### src/rtl/serial_add_pkg.sv
// Shared definitions for the bit-serial add/subtract sequencer.
//   sa_state_t   : sequencer states (IDLE, RUN, FLUSH)
//   SA_DEFAULT_W : default operand/result width
//   sa_carry_in  : carry-in for bit 0 (subtract forces 1, add uses cin)
package serial_add_pkg;

  localparam int SA_DEFAULT_W = 8;

  typedef enum logic [1:0] {
    IDLE  = 2'd0,
    RUN   = 2'd1,
    FLUSH = 2'd2
  } sa_state_t;

  // Subtract is A + ~B + 1, so the first carry-in is forced high.
  function automatic logic sa_carry_in(input logic sub, input logic cin);
    return sub | cin;
  endfunction

endpackage

### src/rtl/fulladder.sv
// Registered one-bit full adder cell (one-cycle latency, no reset).
// Ports: clk; a, b, cin in; sum, cout registered out.
module fulladder (
  input  logic clk,
  input  logic a,
  input  logic b,
  input  logic cin,
  output logic sum,
  output logic cout
);

  // Sum and carry are registered; the cell carries no reset on purpose.
  always_ff @(posedge clk) begin
    sum  <= a ^ b ^ cin;
    cout <= (a & b) | (cin & (a ^ b));
  end

endmodule

### src/rtl/serial_adder_top.sv
// Integration wrapper: sequencer plus the registered one-bit adder cell.
// Ports: clk, rst, start, sub, op_a[W], op_b[W], cin_in in;
//        busy, done, result[W], cout out.
module serial_adder_top
  import serial_add_pkg::*;
#(
  parameter int W = SA_DEFAULT_W
) (
  input  logic         clk,
  input  logic         rst,
  input  logic         start,
  input  logic         sub,
  input  logic [W-1:0] op_a,
  input  logic [W-1:0] op_b,
  input  logic         cin_in,
  output logic         busy,
  output logic         done,
  output logic [W-1:0] result,
  output logic         cout
);

  logic fa_a_s;
  logic fa_b_s;
  logic fa_cin_s;
  logic fa_sum_s;
  logic fa_cout_s;

  serial_add_ctrl #(.W(W)) u_ctrl (
    .clk     (clk),
    .rst     (rst),
    .start   (start),
    .sub     (sub),
    .op_a    (op_a),
    .op_b    (op_b),
    .cin_in  (cin_in),
    .busy    (busy),
    .done    (done),
    .result  (result),
    .cout    (cout),
    .fa_a    (fa_a_s),
    .fa_b    (fa_b_s),
    .fa_cin  (fa_cin_s),
    .fa_sum  (fa_sum_s),
    .fa_cout (fa_cout_s)
  );

  fulladder u_fa (
    .clk  (clk),
    .a    (fa_a_s),
    .b    (fa_b_s),
    .cin  (fa_cin_s),
    .sum  (fa_sum_s),
    .cout (fa_cout_s)
  );

endmodule

### src/rtl/serial_add_ctrl.sv
// Bit-serial add/subtract sequencer driving a registered one-bit adder cell.
// Ports:
//   clk, rst (async, active high)
//   start, sub, op_a[W], op_b[W], cin_in : request and operands
//   busy, done, result[W], cout          : status and held result
//   fa_a, fa_b, fa_cin                   : drive to the adder cell
//   fa_sum, fa_cout                      : registered outputs of the cell
module serial_add_ctrl
  import serial_add_pkg::*;
#(
  parameter int W = SA_DEFAULT_W
) (
  input  logic         clk,
  input  logic         rst,
  input  logic         start,
  input  logic         sub,
  input  logic [W-1:0] op_a,
  input  logic [W-1:0] op_b,
  input  logic         cin_in,
  output logic         busy,
  output logic         done,
  output logic [W-1:0] result,
  output logic         cout,
  output logic         fa_a,
  output logic         fa_b,
  output logic         fa_cin,
  input  logic         fa_sum,
  input  logic         fa_cout
);

  localparam int IW = $clog2(W) + 1;
  localparam logic [IW-1:0] IDX_LAST = IW'(W - 1);

  sa_state_t     state_r;
  sa_state_t     state_next_s;
  logic [W-1:0]  sa_r;
  logic [W-1:0]  sb_r;
  logic [W-1:0]  res_sr_r;
  logic [W-1:0]  result_r;
  logic [IW-1:0] idx_r;
  logic          sub_r;
  logic          cin_r;
  logic          cout_r;
  logic          done_r;
  logic          busy_s;
  logic          fa_a_s;
  logic          fa_b_s;
  logic          fa_cin_s;

  // State register.
  always_ff @(posedge clk or posedge rst) begin
    if (rst) begin
      state_r <= IDLE;
    end else begin
      state_r <= state_next_s;
    end
  end

  // Next-state logic.
  always_comb begin
    state_next_s = state_r;
    case (state_r)
      IDLE: begin
        if (start) begin
          state_next_s = RUN;
        end else begin
          state_next_s = IDLE;
        end
      end
      RUN: begin
        if (idx_r == IDX_LAST) begin
          state_next_s = FLUSH;
        end else begin
          state_next_s = RUN;
        end
      end
      FLUSH:   state_next_s = IDLE;
      default: state_next_s = IDLE;
    endcase
  end

  // Cell drive and busy. Bit 0 takes the latched carry-in; later bits take the
  // cell's registered carry directly, so stale cell state is never consumed.
  always_comb begin
    busy_s   = 1'b0;
    fa_a_s   = 1'b0;
    fa_b_s   = 1'b0;
    fa_cin_s = 1'b0;
    case (state_r)
      RUN: begin
        busy_s = 1'b1;
        fa_a_s = sa_r[0];
        fa_b_s = sb_r[0];
        if (idx_r == {IW{1'b0}}) begin
          fa_cin_s = sa_carry_in(sub_r, cin_r);
        end else begin
          fa_cin_s = fa_cout;
        end
      end
      FLUSH:   busy_s = 1'b1;
      IDLE:    busy_s = 1'b0;
      default: busy_s = 1'b0;
    endcase
  end

  // Operand/result shift registers, bit index, held result and done pulse.
  always_ff @(posedge clk or posedge rst) begin
    if (rst) begin
      sa_r     <= {W{1'b0}};
      sb_r     <= {W{1'b0}};
      res_sr_r <= {W{1'b0}};
      result_r <= {W{1'b0}};
      idx_r    <= {IW{1'b0}};
      sub_r    <= 1'b0;
      cin_r    <= 1'b0;
      cout_r   <= 1'b0;
      done_r   <= 1'b0;
    end else begin
      done_r <= 1'b0;
      case (state_r)
        IDLE: begin
          if (start) begin
            sa_r  <= op_a;
            sb_r  <= op_b ^ {W{sub}};
            sub_r <= sub;
            cin_r <= cin_in;
            idx_r <= {IW{1'b0}};
          end
        end
        RUN: begin
          sa_r  <= {1'b0, sa_r[W-1:1]};
          sb_r  <= {1'b0, sb_r[W-1:1]};
          idx_r <= idx_r + {{(IW-1){1'b0}}, 1'b1};
          // The cell returns bit idx-1 now; nothing valid is back yet at idx 0.
          if (idx_r != {IW{1'b0}}) begin
            res_sr_r <= {fa_sum, res_sr_r[W-1:1]};
          end
        end
        FLUSH: begin
          result_r <= {fa_sum, res_sr_r[W-1:1]};
          cout_r   <= fa_cout;
          done_r   <= 1'b1;
        end
        default: begin
          done_r <= 1'b0;
        end
      endcase
    end
  end

  assign busy   = busy_s;
  assign done   = done_r;
  assign result = result_r;
  assign cout   = cout_r;
  assign fa_a   = fa_a_s;
  assign fa_b   = fa_b_s;
  assign fa_cin = fa_cin_s;

endmodule

### config.mk
export PLATFORM = asap7
export DESIGN_NAME = serial_adder_top
export DESIGN_NICKNAME = d
export VERILOG_FILES = /design/src/rtl/serial_add_pkg.sv /design/src/rtl/fulladder.sv /design/src/rtl/serial_adder_top.sv /design/src/rtl/serial_add_ctrl.sv
export SDC_FILE = /design/constraint.sdc
export NUM_CORES = 1
export LEC_CHECK = 0
export ABC_AREA = 0
export BUFFER_PORTS_ARGS = -buffer_cell BUFx2_ASAP7_75t_R
export CORE_MARGIN = 3
export CORE_UTILIZATION = 45
export CORNER = WC
export CTS_CLUSTER_SIZE = 14
export DETAILED_ROUTE_END_ITERATION = 12
export PLACE_DENSITY_LB_ADDON = 0.08
export SYNTH_ARGS = -nofsm -noshare
export SYNTH_HDL_FRONTEND = slang
export SYNTH_SLANG_ARGS = --single-unit
export TNS_END_PERCENT = 20
### constraint.sdc
# times in ps, capacitances in fF
create_clock -name clk -period 340 [get_ports clk]
set_clock_uncertainty 5 [all_clocks]
set_input_delay 0 -clock clk [delete_from_list [all_inputs] [get_ports clk]]
set_output_delay 0 -clock clk [all_outputs]
set_load 2 [all_outputs]
==> results of run 1 <==
==> cells in the final DEF, fill, tap and decap left out, types with 3 or more instances in the layout <==
cell type,n
NAND2x1,15
TIEHIx1,41
INVx2,4
DFFASRHQNx1,41
AOI21x1,8
BUFx2,98
XNOR2x2,9
OA21x2,14
BUFx3,4
OA222x2,4
AND2x2,8
NOR2x1,5
AO22x1,13
OA22x2,3
AO21x1,8
OAI22x1,8
INVx1,28
==> cells by family (layout without fill, tap and decap cells) <==
family	Yosys count	count (layout)
flops	43	43
xor+xnor	10	10
simple gates	42	42
other cells	1	41
buf+inv	42	140
compound gates	61	61
==> layer usage <==
layer | up-vias | share of wire | track usage | wire length (um)
M1 | 896 | - | - | -
M2 | 1237 | 0.38 | 0.0760 | 236
M3 | 82 | 0.47 | 0.0712 | 289
M4 | 16 | 0.11 | 0.0227 | 68
M5 | 0 | 0.039 | 0.0130 | 24
M6 | 0 | 0 | 0 | 0
M7 | - | 0 | 0 | 0
==> worst max-delay path, delay by kind of cell, from the launching register on <==
kind,cells,cell delay (ps)
AOI/OAI and AO/OA,1,35
buffers and inverters,2,86
DFF,1,116
and+or+nand+nor,2,62
==> sequential cells by signal, indices dropped and copies added, names as in the netlist <==
| signal | cells |
|---|---|
| u_fa.cout | 1 |
| u_ctrl.cin_r | 1 |
| u_ctrl.sub_r | 1 |
| u_ctrl.idx_r | 4 |
| u_ctrl.sa_r | 8 |
| u_ctrl.res_sr_r | 7 |
| u_ctrl.done | 1 |
| u_ctrl.cout | 1 |
| u_ctrl.state_r | 2 |
| u_fa.sum | 1 |
| u_ctrl.sb_r | 8 |
| u_ctrl.result | 8 |
==> layout make-up <==
| class | count | area, um^2 | area share |
|---|---|---|---|
| clock buffer | 7 | 0.714 | 0.0168 |
| clock inverter | 1 | 0.0875 | 0.00205 |
| inverter | 32 | 1.46 | 0.0342 |
| multi-input combinational | 113 | 13.1 | 0.308 |
| sequential | 43 | 16.1 | 0.379 |
| tap | 60 | 1.75 | 0.0411 |
| tie | 41 | 1.79 | 0.0421 |
| timing repair buffer | 100 | 7.54 | 0.177 |
==> timing repair <==
action / 4_1_cts / 5_1_grt
endpoints found under the setup margin: 18 / 25
resized for setup: 5 / 3
pin swaps: 1 / 3
setup buffers: 3 / 3
hold endpoints to repair: 36 / 0
hold buffers: 48 / 0
==> worst max path at each step <==
stage	startpoint	endpoint	slack [ps]	cells after the start
2_1_floorplan	u_ctrl.state_r[1]$_DFF_PP0_	u_ctrl.cout$_DFFE_PP0P_	10	6
3_3_place_gp	u_ctrl.state_r[1]$_DFF_PP0_	u_ctrl.result[3]$_DFFE_PP0P_	-1	5
3_5_place_dp	u_ctrl.state_r[1]$_DFF_PP0_	u_ctrl.result[6]$_DFFE_PP0P_	-13	5
4_1_cts	u_ctrl.state_r[0]$_DFF_PP0_	u_ctrl.sb_r[7]$_DFFE_PP0P_	2	4
5_1_grt	u_ctrl.state_r[1]$_DFF_PP0_	u_ctrl.result[6]$_DFFE_PP0P_	-10	5
6_report	u_ctrl.state_r[1]$_DFF_PP0_	u_ctrl.result[7]$_DFFE_PP0P_	3	5
==> synthesized netlist by cell type <==
cell         number
DFFASRHQNx1      41
INVx1            30
NAND2x1          16
OA21x2           14
AO22x1           13
AND2x2            9
XNOR2x2           9
AO21x1            8
AOI21x1           8
OAI22x1           8
NOR2x1            5
BUFx2             4
OA222x2           4
BUFx4f            3
OA22x2            3
OR3x1             3
AND3x1            2
BUFx6f            2
DFFHQNx1          2
INVx2             2
OAI21x1           2
OR2x2             2
AND3x4            1
AND4x2            1
AO32x1            1
BUFx3             1
NAND2x2           1
NOR3x1            1
OR4x1             1
TIEHIx1           1
XOR2x2            1
==> power groups by stage <==
stage | Clock, mW | Combinational (mW) | Sequential, mW
6_report | 0.0663 | 0.239 | 0.199
5_1_grt | 0.0707 | 0.254 | 0.202
4_1_cts | 0.0675 | 0.236 | 0.199
3_5_place_dp | 0 | 0.220 | 0.202
3_3_place_gp | 0 | 0.218 | 0.202
2_1_floorplan | 0 | 0.181 | 0.203
==> results.json, run 1 <==
{
  "status": "finished clean",
  "synth_compound_area_frac": 0.235,
  "synth_area_leaders": "DFFASRHQNx1, AO22x1, XNOR2x2, OA21x2, NAND2x1",
  "rows": 30,
  "rsz0062_at_grt": "yes",
  "die_area_um2": 207,
  "setup_viol": 0,
  "ys_warn_count": 1,
  "fin_crit_ps": 337,
  "viasPerCell": 5.62,
  "cp.required_ps": 389,
  "slew_headroom": 0.646,
  "final_cell_area_um2": 42.6,
  "yosys.area.top_type": "DFFASRHQNx1",
  "min_period_over_period": 0.992,
  "net-switching-power_uw": 179,
  "routedWlPerCell_um": 1.56,
  "syn_to_final_growth_pct": 34.7,
  "ys_ff_latch": 43,
  "root_buffer": "BUFx2",
  "postRouteAntennaNets": 0,
  "synth_fa_ha_area_frac": 0,
  "p_sw_frac": 0.355,
  "hpwl_um": 439,
  "hold_end": "u_ctrl.sb_r[7]$_DFFE_PP0P_",
  "num_antenna_cells": 0,
  "p_seq_frac": 0.394,
  "worst_hold_path.num_cells": 6,
  "fp.coreArea_um2": 67.4,
  "avgSynthCellArea_um2": 0.159,
  "cts_tree": "done",
  "place_worst_setup_slack_ps": -12.7,
  "port_buffers": 31,
  "peakVddDrop_uv": 2790,
  "grt_pass1_wl_mm": 1.03,
  "instances_no_fill": 397,
  "ys_seq_area_frac": 0.510,
  "grt_pass1_vias": 2183,
  "synth_area_um2": 31.6,
  "gp_congestion": 0.514,
  "syn_inst": 199,
  "dpl_cell_area_um2": 37.5,
  "clk_latency_ps": 83,
  "worst_pin_slew_ps": 113,
  "yosysUniqueCellTypes": 31,
  "nFillCells": 381,
  "maxCapViolations": 0,
  "dp_cells": 335,
  "drt_iter0_markers": 33,
  "timing.rr.end": "u_ctrl.result[7]$_DFFE_PP0P_",
  "clock_sinks": 43,
  "dr_total_vias": 2231,
  "drv_slew": 0,
  "hold_path_class": "in -> reg",
  "synth_simple_gate_area_frac": 0.125,
  "synth_top_area_share": 0.492,
  "routed_wl_um": 618,
  "cts_buffer_depth": 2,
  "cp_data_arrival_time_ps": 386,
  "power.density_nw_per_um2": 11800,
  "criticalPathCategory": "reg -> reg",
  "drc": 0,
  "firstDrtPassIters": 2,
  "die_height_um": 14.4,
  "r2r-start": "u_ctrl.state_r[1]$_DFF_PP0_",
  "tns_ps": 0,
  "cpMaxStageDelayCell": "DFFASRHQNx1",
  "min_from": "op_b[7]",
  "worst-path-max-fanout": 18,
  "finalPower_uw": 504,
  "cp_cell_sequence": "INVx2, NAND2x1, INVx2, NAND2x1, OA21x2",
  "grt_overflow": 0,
  "path_clk_slew_ps": 61,
  "p_leak_nw": 408,
  "grt_usage": 0.0373,
  "initial_utilization": 0.469,
  "hold_violations": 0,
  "reg2regPathDepth": 5,
  "clockPowerShare": 0.132,
  "htreeDepth": 2,
  "synth-xor-area-share": 0.0507,
  "finalNetCount": 357,
  "grt_start_max_net_pins": 25,
  "finalWorstSetupSlack_ps": 2.86,
  "start_kind": "flip-flop",
  "cp_slowest_stage_delay_ps": 116,
  "io_pins": 32,
  "comb_power_share": 0.474,
  "synth_comb_area_leader": "compound AO/OA/AOI/OAI gates",
  "drive_above_1_share": 0.472,
  "timing.hold.ws_ps": 9.00,
  "end_kind": "flip-flop",
  "dieWidth_um": 14.4,
  "p_int_uw": 324,
  "numCtsBuffers": 5,
  "max_freq_ghz": 2.97,
  "postLayoutCoreUtil": 0.632,
  "ff2ff_setup_slack_ps": 3
}
(Power assumes the default switching activity.)
==> run 2, diff against run 1 <==
--- a/config.mk
+++ b/config.mk
@@ -12,6 +12,7 @@
 export CORNER = WC
 export CTS_CLUSTER_SIZE = 14
 export DETAILED_ROUTE_END_ITERATION = 12
+export HOLD_SLACK_MARGIN = 10.0
 export PLACE_DENSITY_LB_ADDON = 0.08
 export SYNTH_ARGS = -nofsm -noshare
 export SYNTH_HDL_FRONTEND = slang
==> run 2 against run 1 <==
Effect of this change: combinational power barely moved; utilization increased by 1.3 points; worst setup slack improved by 0.52 ps; via count is 3.1% higher; worst hold slack better by 5.6 ps; first-iteration DRC count is 3.0% lower; non-clock buffer count increased by 12; cell count is 3.0% higher; sequential share of layout area decreased by 0.76 points; global-route usage increased by 0.11 points; highest routed layer unchanged.
==> results.json, run 2 (synthesis results as in run 1) <==
{
  "clock_sinks": 43,
  "gp_congestion": 0.514,
  "worst_pin_slew_ps": 113,
  "dpl_cell_area_um2": 37.5,
  "grt_pass1_vias": 2282,
  "cp.required_ps": 389,
  "dieWidth_um": 14.4,
  "power.density_nw_per_um2": 11600,
  "cts_buffer_depth": 2,
  "grt_start_max_net_pins": 25,
  "routedWlPerCell_um": 1.55,
  "grt_most_used_layer": "M2",
  "postRouteAntennaNets": 0,
  "routed_wl_um": 633,
  "slew_headroom": 0.646,
  "grt_usage": 0.0384,
  "cts_tree": "done",
  "place_worst_setup_slack_ps": -12.7,
  "hold_path_class": "in -> reg",
  "fin_crit_ps": 337,
  "start_kind": "flip-flop",
  "status": "finished clean",
  "drive_above_1_share": 0.490,
  "viasPerCell": 5.63,
  "numCtsBuffers": 5,
  "path_clk_slew_ps": 61,
  "cp_data_arrival_time_ps": 386,
  "p_leak_nw": 420,
  "port_buffers": 31,
  "peakVddDrop_uv": 2790,
  "cp_slowest_stage_delay_ps": 116,
  "clk_latency_ps": 82,
  "setup_viol": 0,
  "io_pins": 32,
  "end_kind": "flip-flop",
  "cpMaxStageDelayCell": "DFFASRHQNx1",
  "drc": 0,
  "grtUsagem4": 0.0227,
  "maxCapViolations": 0,
  "hold_violations": 0,
  "syn_to_final_growth_pct": 37.5,
  "most-common-layout-cells": "BUFx2, DFFASRHQNx1, TIEHIx1",
  "dr_total_vias": 2301,
  "final_cell_area_um2": 43.5,
  "gr-usage-m3": 0.0749,
  "die_height_um": 14.4,
  "fp.coreArea_um2": 67.4,
  "finalWorstSetupSlack_ps": 3.37,
  "rows": 30,
  "cp_cell_sequence": "INVx2, NAND2x1, INVx2, NAND2x1, OA21x2",
  "postLayoutCoreUtil": 0.645,
  "min_period_over_period": 0.990,
  "drv_slew": 0,
  "initial_utilization": 0.469,
  "use_m2": 0.0761,
  "tns_ps": 0,
  "finalPower_uw": 506,
  "finalNetCount": 369,
  "root_buffer": "BUFx2",
  "worst-path-max-fanout": 18,
  "die_area_um2": 207,
  "grt_pass1_wl_mm": 1.06,
  "num_antenna_cells": 0,
  "layout_commonest_cell": "BUFx2",
  "drt_iter0_markers": 32,
  "criticalPathCategory": "reg -> reg",
  "hpwl_um": 439,
  "max_freq_ghz": 2.97,
  "grt_overflow": 0,
  "rsz0062_at_grt": "yes",
  "htreeDepth": 2,
  "firstDrtPassIters": 2
}
-- run 2: repair_timing --
item | in CTS | in global routing
setup endpoints to repair | 18 | 25
hold buffers | 60 | 0
gates resized for setup | 5 | 3
setup buffers | 3 | 3
endpoints found under the hold margin | 51 | 0
pin swaps | 1 | 3
-- run 2: per-layer routing --
metal  vias up  wire length [um]  share of wire
M6           0                 0              0
M1         920                 -              -
M4          18                68           0.11
M7           -                 0              0
M5           0                27          0.043
M3          91               300           0.47
M2        1272               236           0.37
-- run 2: worst paths after layout --
path	from	end	slack (ps)	cells past startpoint
worst max-delay path	u_ctrl.state_r[1]$_DFF_PP0_	u_ctrl.result[7]$_DFFE_PP0P_	3	5
worst max register to register	u_ctrl.state_r[1]$_DFF_PP0_	u_ctrl.result[7]$_DFFE_PP0P_	3	5
worst min register to register	u_ctrl.sb_r[7]$_DFFE_PP0P_	u_ctrl.sb_r[7]$_DFFE_PP0P_	77	1
worst min-delay path	op_a[1]	u_ctrl.sa_r[1]$_DFFE_PP0P_	15	5
min in group asynchronous	rst	u_ctrl.sa_r[4]$_DFFE_PP0P_	19	6
max in group asynchronous	rst	u_ctrl.done$_DFF_PP0_	256	6
-- run 2: through the flow --
step | hold WS, ps | cells
floorplan | -0.470 | 239
global placement | 30.1 | 335
detailed placement | 28.7 | 335
CTS | 10.8 | 406
global route | 10.5 | 409
finish | 14.6 | 409
-- run 2: worst max-delay path: cells and delay by family, from the launching register on --
| family | cells | cell delay [ps] |
|---|---|---|
| buf+inv | 2 | 86 |
| flops | 1 | 116 |
| compound gates | 1 | 35 |
| simple gates | 2 | 62 |
-- run 2: final cells by class --
type | instances | area (um^2)
fill | 375 | 23.9
sequential | 43 | 16.1
multi-input combinational | 113 | 13.1
timing repair buffer | 112 | 8.41
tie | 41 | 1.79
tap | 60 | 1.75
inverter | 32 | 1.46
clock buffer | 7 | 0.714
clock inverter | 1 | 0.0875
-- run 2: report_power, final --
part / switching (mW) / internal (mW)
registers: 0.0286 / 0.170
clock network: 0.0377 / 0.0285
logic: 0.114 / 0.128
==> run 3, diff against run 2 <==
--- a/config.mk
+++ b/config.mk
@@ -10,6 +10,7 @@
 export CORE_MARGIN = 3
 export CORE_UTILIZATION = 45
 export CORNER = WC
+export CTS_BUF_LIST = BUFx4_ASAP7_75t_R BUFx8_ASAP7_75t_R
 export CTS_CLUSTER_SIZE = 14
 export DETAILED_ROUTE_END_ITERATION = 12
 export HOLD_SLACK_MARGIN = 10.0
==> run 3 against run 2 <==
Effect of this change: worst hold slack improved by 0.66 ps; worst setup slack lost 0.12 ps; combinational power shrank 3%; critical path type is now reg -> out; die area unchanged; flip-flop and latch count stayed put; via count down 3.8%; global-route usage is 0.078 points lower; critical path depth shrank 1; utilization is 1.7 points lower; maximum frequency about the same; largest cell class unchanged; sequential power hardly changed.
==> results.json, run 3 (synthesis results as in run 1) <==
{
  "status": "finished clean",
  "path_buf_inv": 2,
  "p_leak_nw": 403,
  "drt_iter0_markers": 24,
  "hold_violations": 0,
  "gp_congestion": 0.514,
  "clk_latency_ps": 82,
  "fin_crit_ps": 337,
  "initial_utilization": 0.469,
  "worst_pin_slew_ps": 110,
  "firstDrtPassIters": 3,
  "grt_pass1_vias": 2181,
  "ff2ff_setup_slack_ps": 8,
  "max_freq_ghz": 2.97,
  "wl_m4_um": 70,
  "postLayoutCoreUtil": 0.629,
  "use_m2": 0.0761,
  "htreeDepth": 2,
  "syn_to_final_growth_pct": 34.0,
  "worst-path-max-fanout": 4,
  "gr-usage-m3": 0.0719,
  "grt_start_max_net_pins": 25,
  "grt_pass1_wl_mm": 1.03,
  "wl_m3_um": 288,
  "drv_slew": 0,
  "finalNetCount": 353,
  "path_clk_slew_ps": 39,
  "grt_most_used_layer": "M2",
  "clock_sinks": 43,
  "cts_tree": "done",
  "port_buffers": 31,
  "power.density_nw_per_um2": 12000,
  "cp_slowest_stage_delay_ps": 121,
  "routed_wl_um": 612,
  "cts_buffer_depth": 2,
  "layout_commonest_cell": "BUFx2",
  "worst_hold_path.num_cells": 6,
  "drive_above_1_share": 0.465,
  "numCtsBuffers": 5,
  "reg2regPathDepth": 5,
  "r2r-start": "u_ctrl.state_r[1]$_DFF_PP0_",
  "most-common-layout-cells": "BUFx2, DFFASRHQNx1, TIEHIx1",
  "fp.coreArea_um2": 67.4,
  "cp_data_arrival_time_ps": 332,
  "grtUsagem4": 0.0227,
  "criticalPathCategory": "reg -> out",
  "postRouteAntennaNets": 0,
  "end_kind": "output pin",
  "cp.required_ps": 335,
  "hold_end": "u_ctrl.sb_r[7]$_DFFE_PP0P_",
  "routedWlPerCell_um": 1.56,
  "min_from": "op_b[7]",
  "setup_viol": 0,
  "cpMaxStageDelayCell": "DFFASRHQNx1",
  "dr_total_vias": 2214,
  "cp_common_cell": "NAND2x1",
  "rows": 30,
  "dieWidth_um": 14.4,
  "dpl_cell_area_um2": 37.5,
  "maxCapViolations": 0,
  "min_period_over_period": 0.990,
  "drc": 0,
  "final_cell_area_um2": 42.3,
  "cp_cell_sequence": "INVx2, NAND2x1, NAND2x1, BUFx2",
  "root_buffer": "BUFx4",
  "hold_path_class": "in -> reg",
  "peakVddDrop_uv": 2820,
  "die_area_um2": 207,
  "grt_usage": 0.0376,
  "timing.rr.end": "u_ctrl.sb_r[3]$_DFFE_PP0P_",
  "wl_m2_um": 228,
  "tns_ps": 0,
  "num_antenna_cells": 0,
  "critPathTopFamily": "flip-flops",
  "rsz0062_at_grt": "yes",
  "grt_overflow": 0,
  "start_kind": "flip-flop",
  "die_height_um": 14.4,
  "io_pins": 32,
  "hpwl_um": 439,
  "viasPerCell": 5.63,
  "slew_headroom": 0.657
}
run 3: area by class of cell:
cell class,count,area [um^2]
Sequential cell,43,16.1
Clock inverter,1,0.0875
Tie cell,41,1.79
Fill cell,380,25.0
Inverter,32,1.47
Tap cell,60,1.75
Clock buffer,7,0.860
Timing Repair Buffer,96,7.13
Multi-Input combinational cell,113,13.1
run 3: worst min-delay path: stages:
cell and delay [ps]:
BUFx2 19, BUFx2 23, BUFx2 23, XNOR2x2 30, BUFx2 24, OAI22x1 12
run 3: how the worst max path moves through the flow:
stage	to	startpoint	cells past startpoint	slack (ps)
6_report	busy	u_ctrl.state_r[1]$_DFF_PP0_	4	3
3_3_place_gp	u_ctrl.result[3]$_DFFE_PP0P_	u_ctrl.state_r[1]$_DFF_PP0_	5	-1
4_1_cts	u_ctrl.res_sr_r[7]$_DFFE_PP0P_	u_ctrl.state_r[0]$_DFF_PP0_	4	0.3
5_1_grt	busy	u_ctrl.state_r[1]$_DFF_PP0_	4	-11
2_1_floorplan	u_ctrl.cout$_DFFE_PP0P_	u_ctrl.state_r[1]$_DFF_PP0_	6	10
3_5_place_dp	u_ctrl.result[6]$_DFFE_PP0P_	u_ctrl.state_r[1]$_DFF_PP0_	5	-13
run 3: per-layer routing:
| layer | up-vias | share of wire |
|---|---|---|
| M7 | - | 0 |
| M5 | 0 | 0.039 |
| M4 | 17 | 0.11 |
| M3 | 82 | 0.47 |
| M1 | 888 | - |
| M2 | 1227 | 0.37 |
| M6 | 0 | 0 |
run 3: power breakdown:
group | internal [mW] | leakage (nW) | switching [mW]
combinational | 0.122 | 292 | 0.111
sequential | 0.170 | 95.3 | 0.0287
clock | 0.0374 | 16.3 | 0.0381
run 3: per-stage QoR:
| stage | power [mW] | hold WS [ps] | instances | setup WS [ps] |
|---|---|---|---|---|
| floorplan | 0.384 | -0.470 | 239 | 9.99 |
| global placement | 0.421 | 30.1 | 335 | -1.10 |
| detailed placement | 0.422 | 28.7 | 335 | -12.7 |
| CTS | 0.510 | 13.8 | 393 | 0.295 |
| global route | 0.531 | 16.6 | 393 | -11.0 |
| finish | 0.508 | 15.2 | 393 | 3.26 |
run 3: repair_timing:
| action | CTS | global route |
|---|---|---|
| gates resized for setup | 4 | 5 |
| setup buffers | 2 | 0 |
| endpoints found under the setup margin | 17 | 29 |
| pin swaps | 1 | 1 |
| hold buffers | 48 | 0 |
| hold endpoints to repair | 36 | 0 |
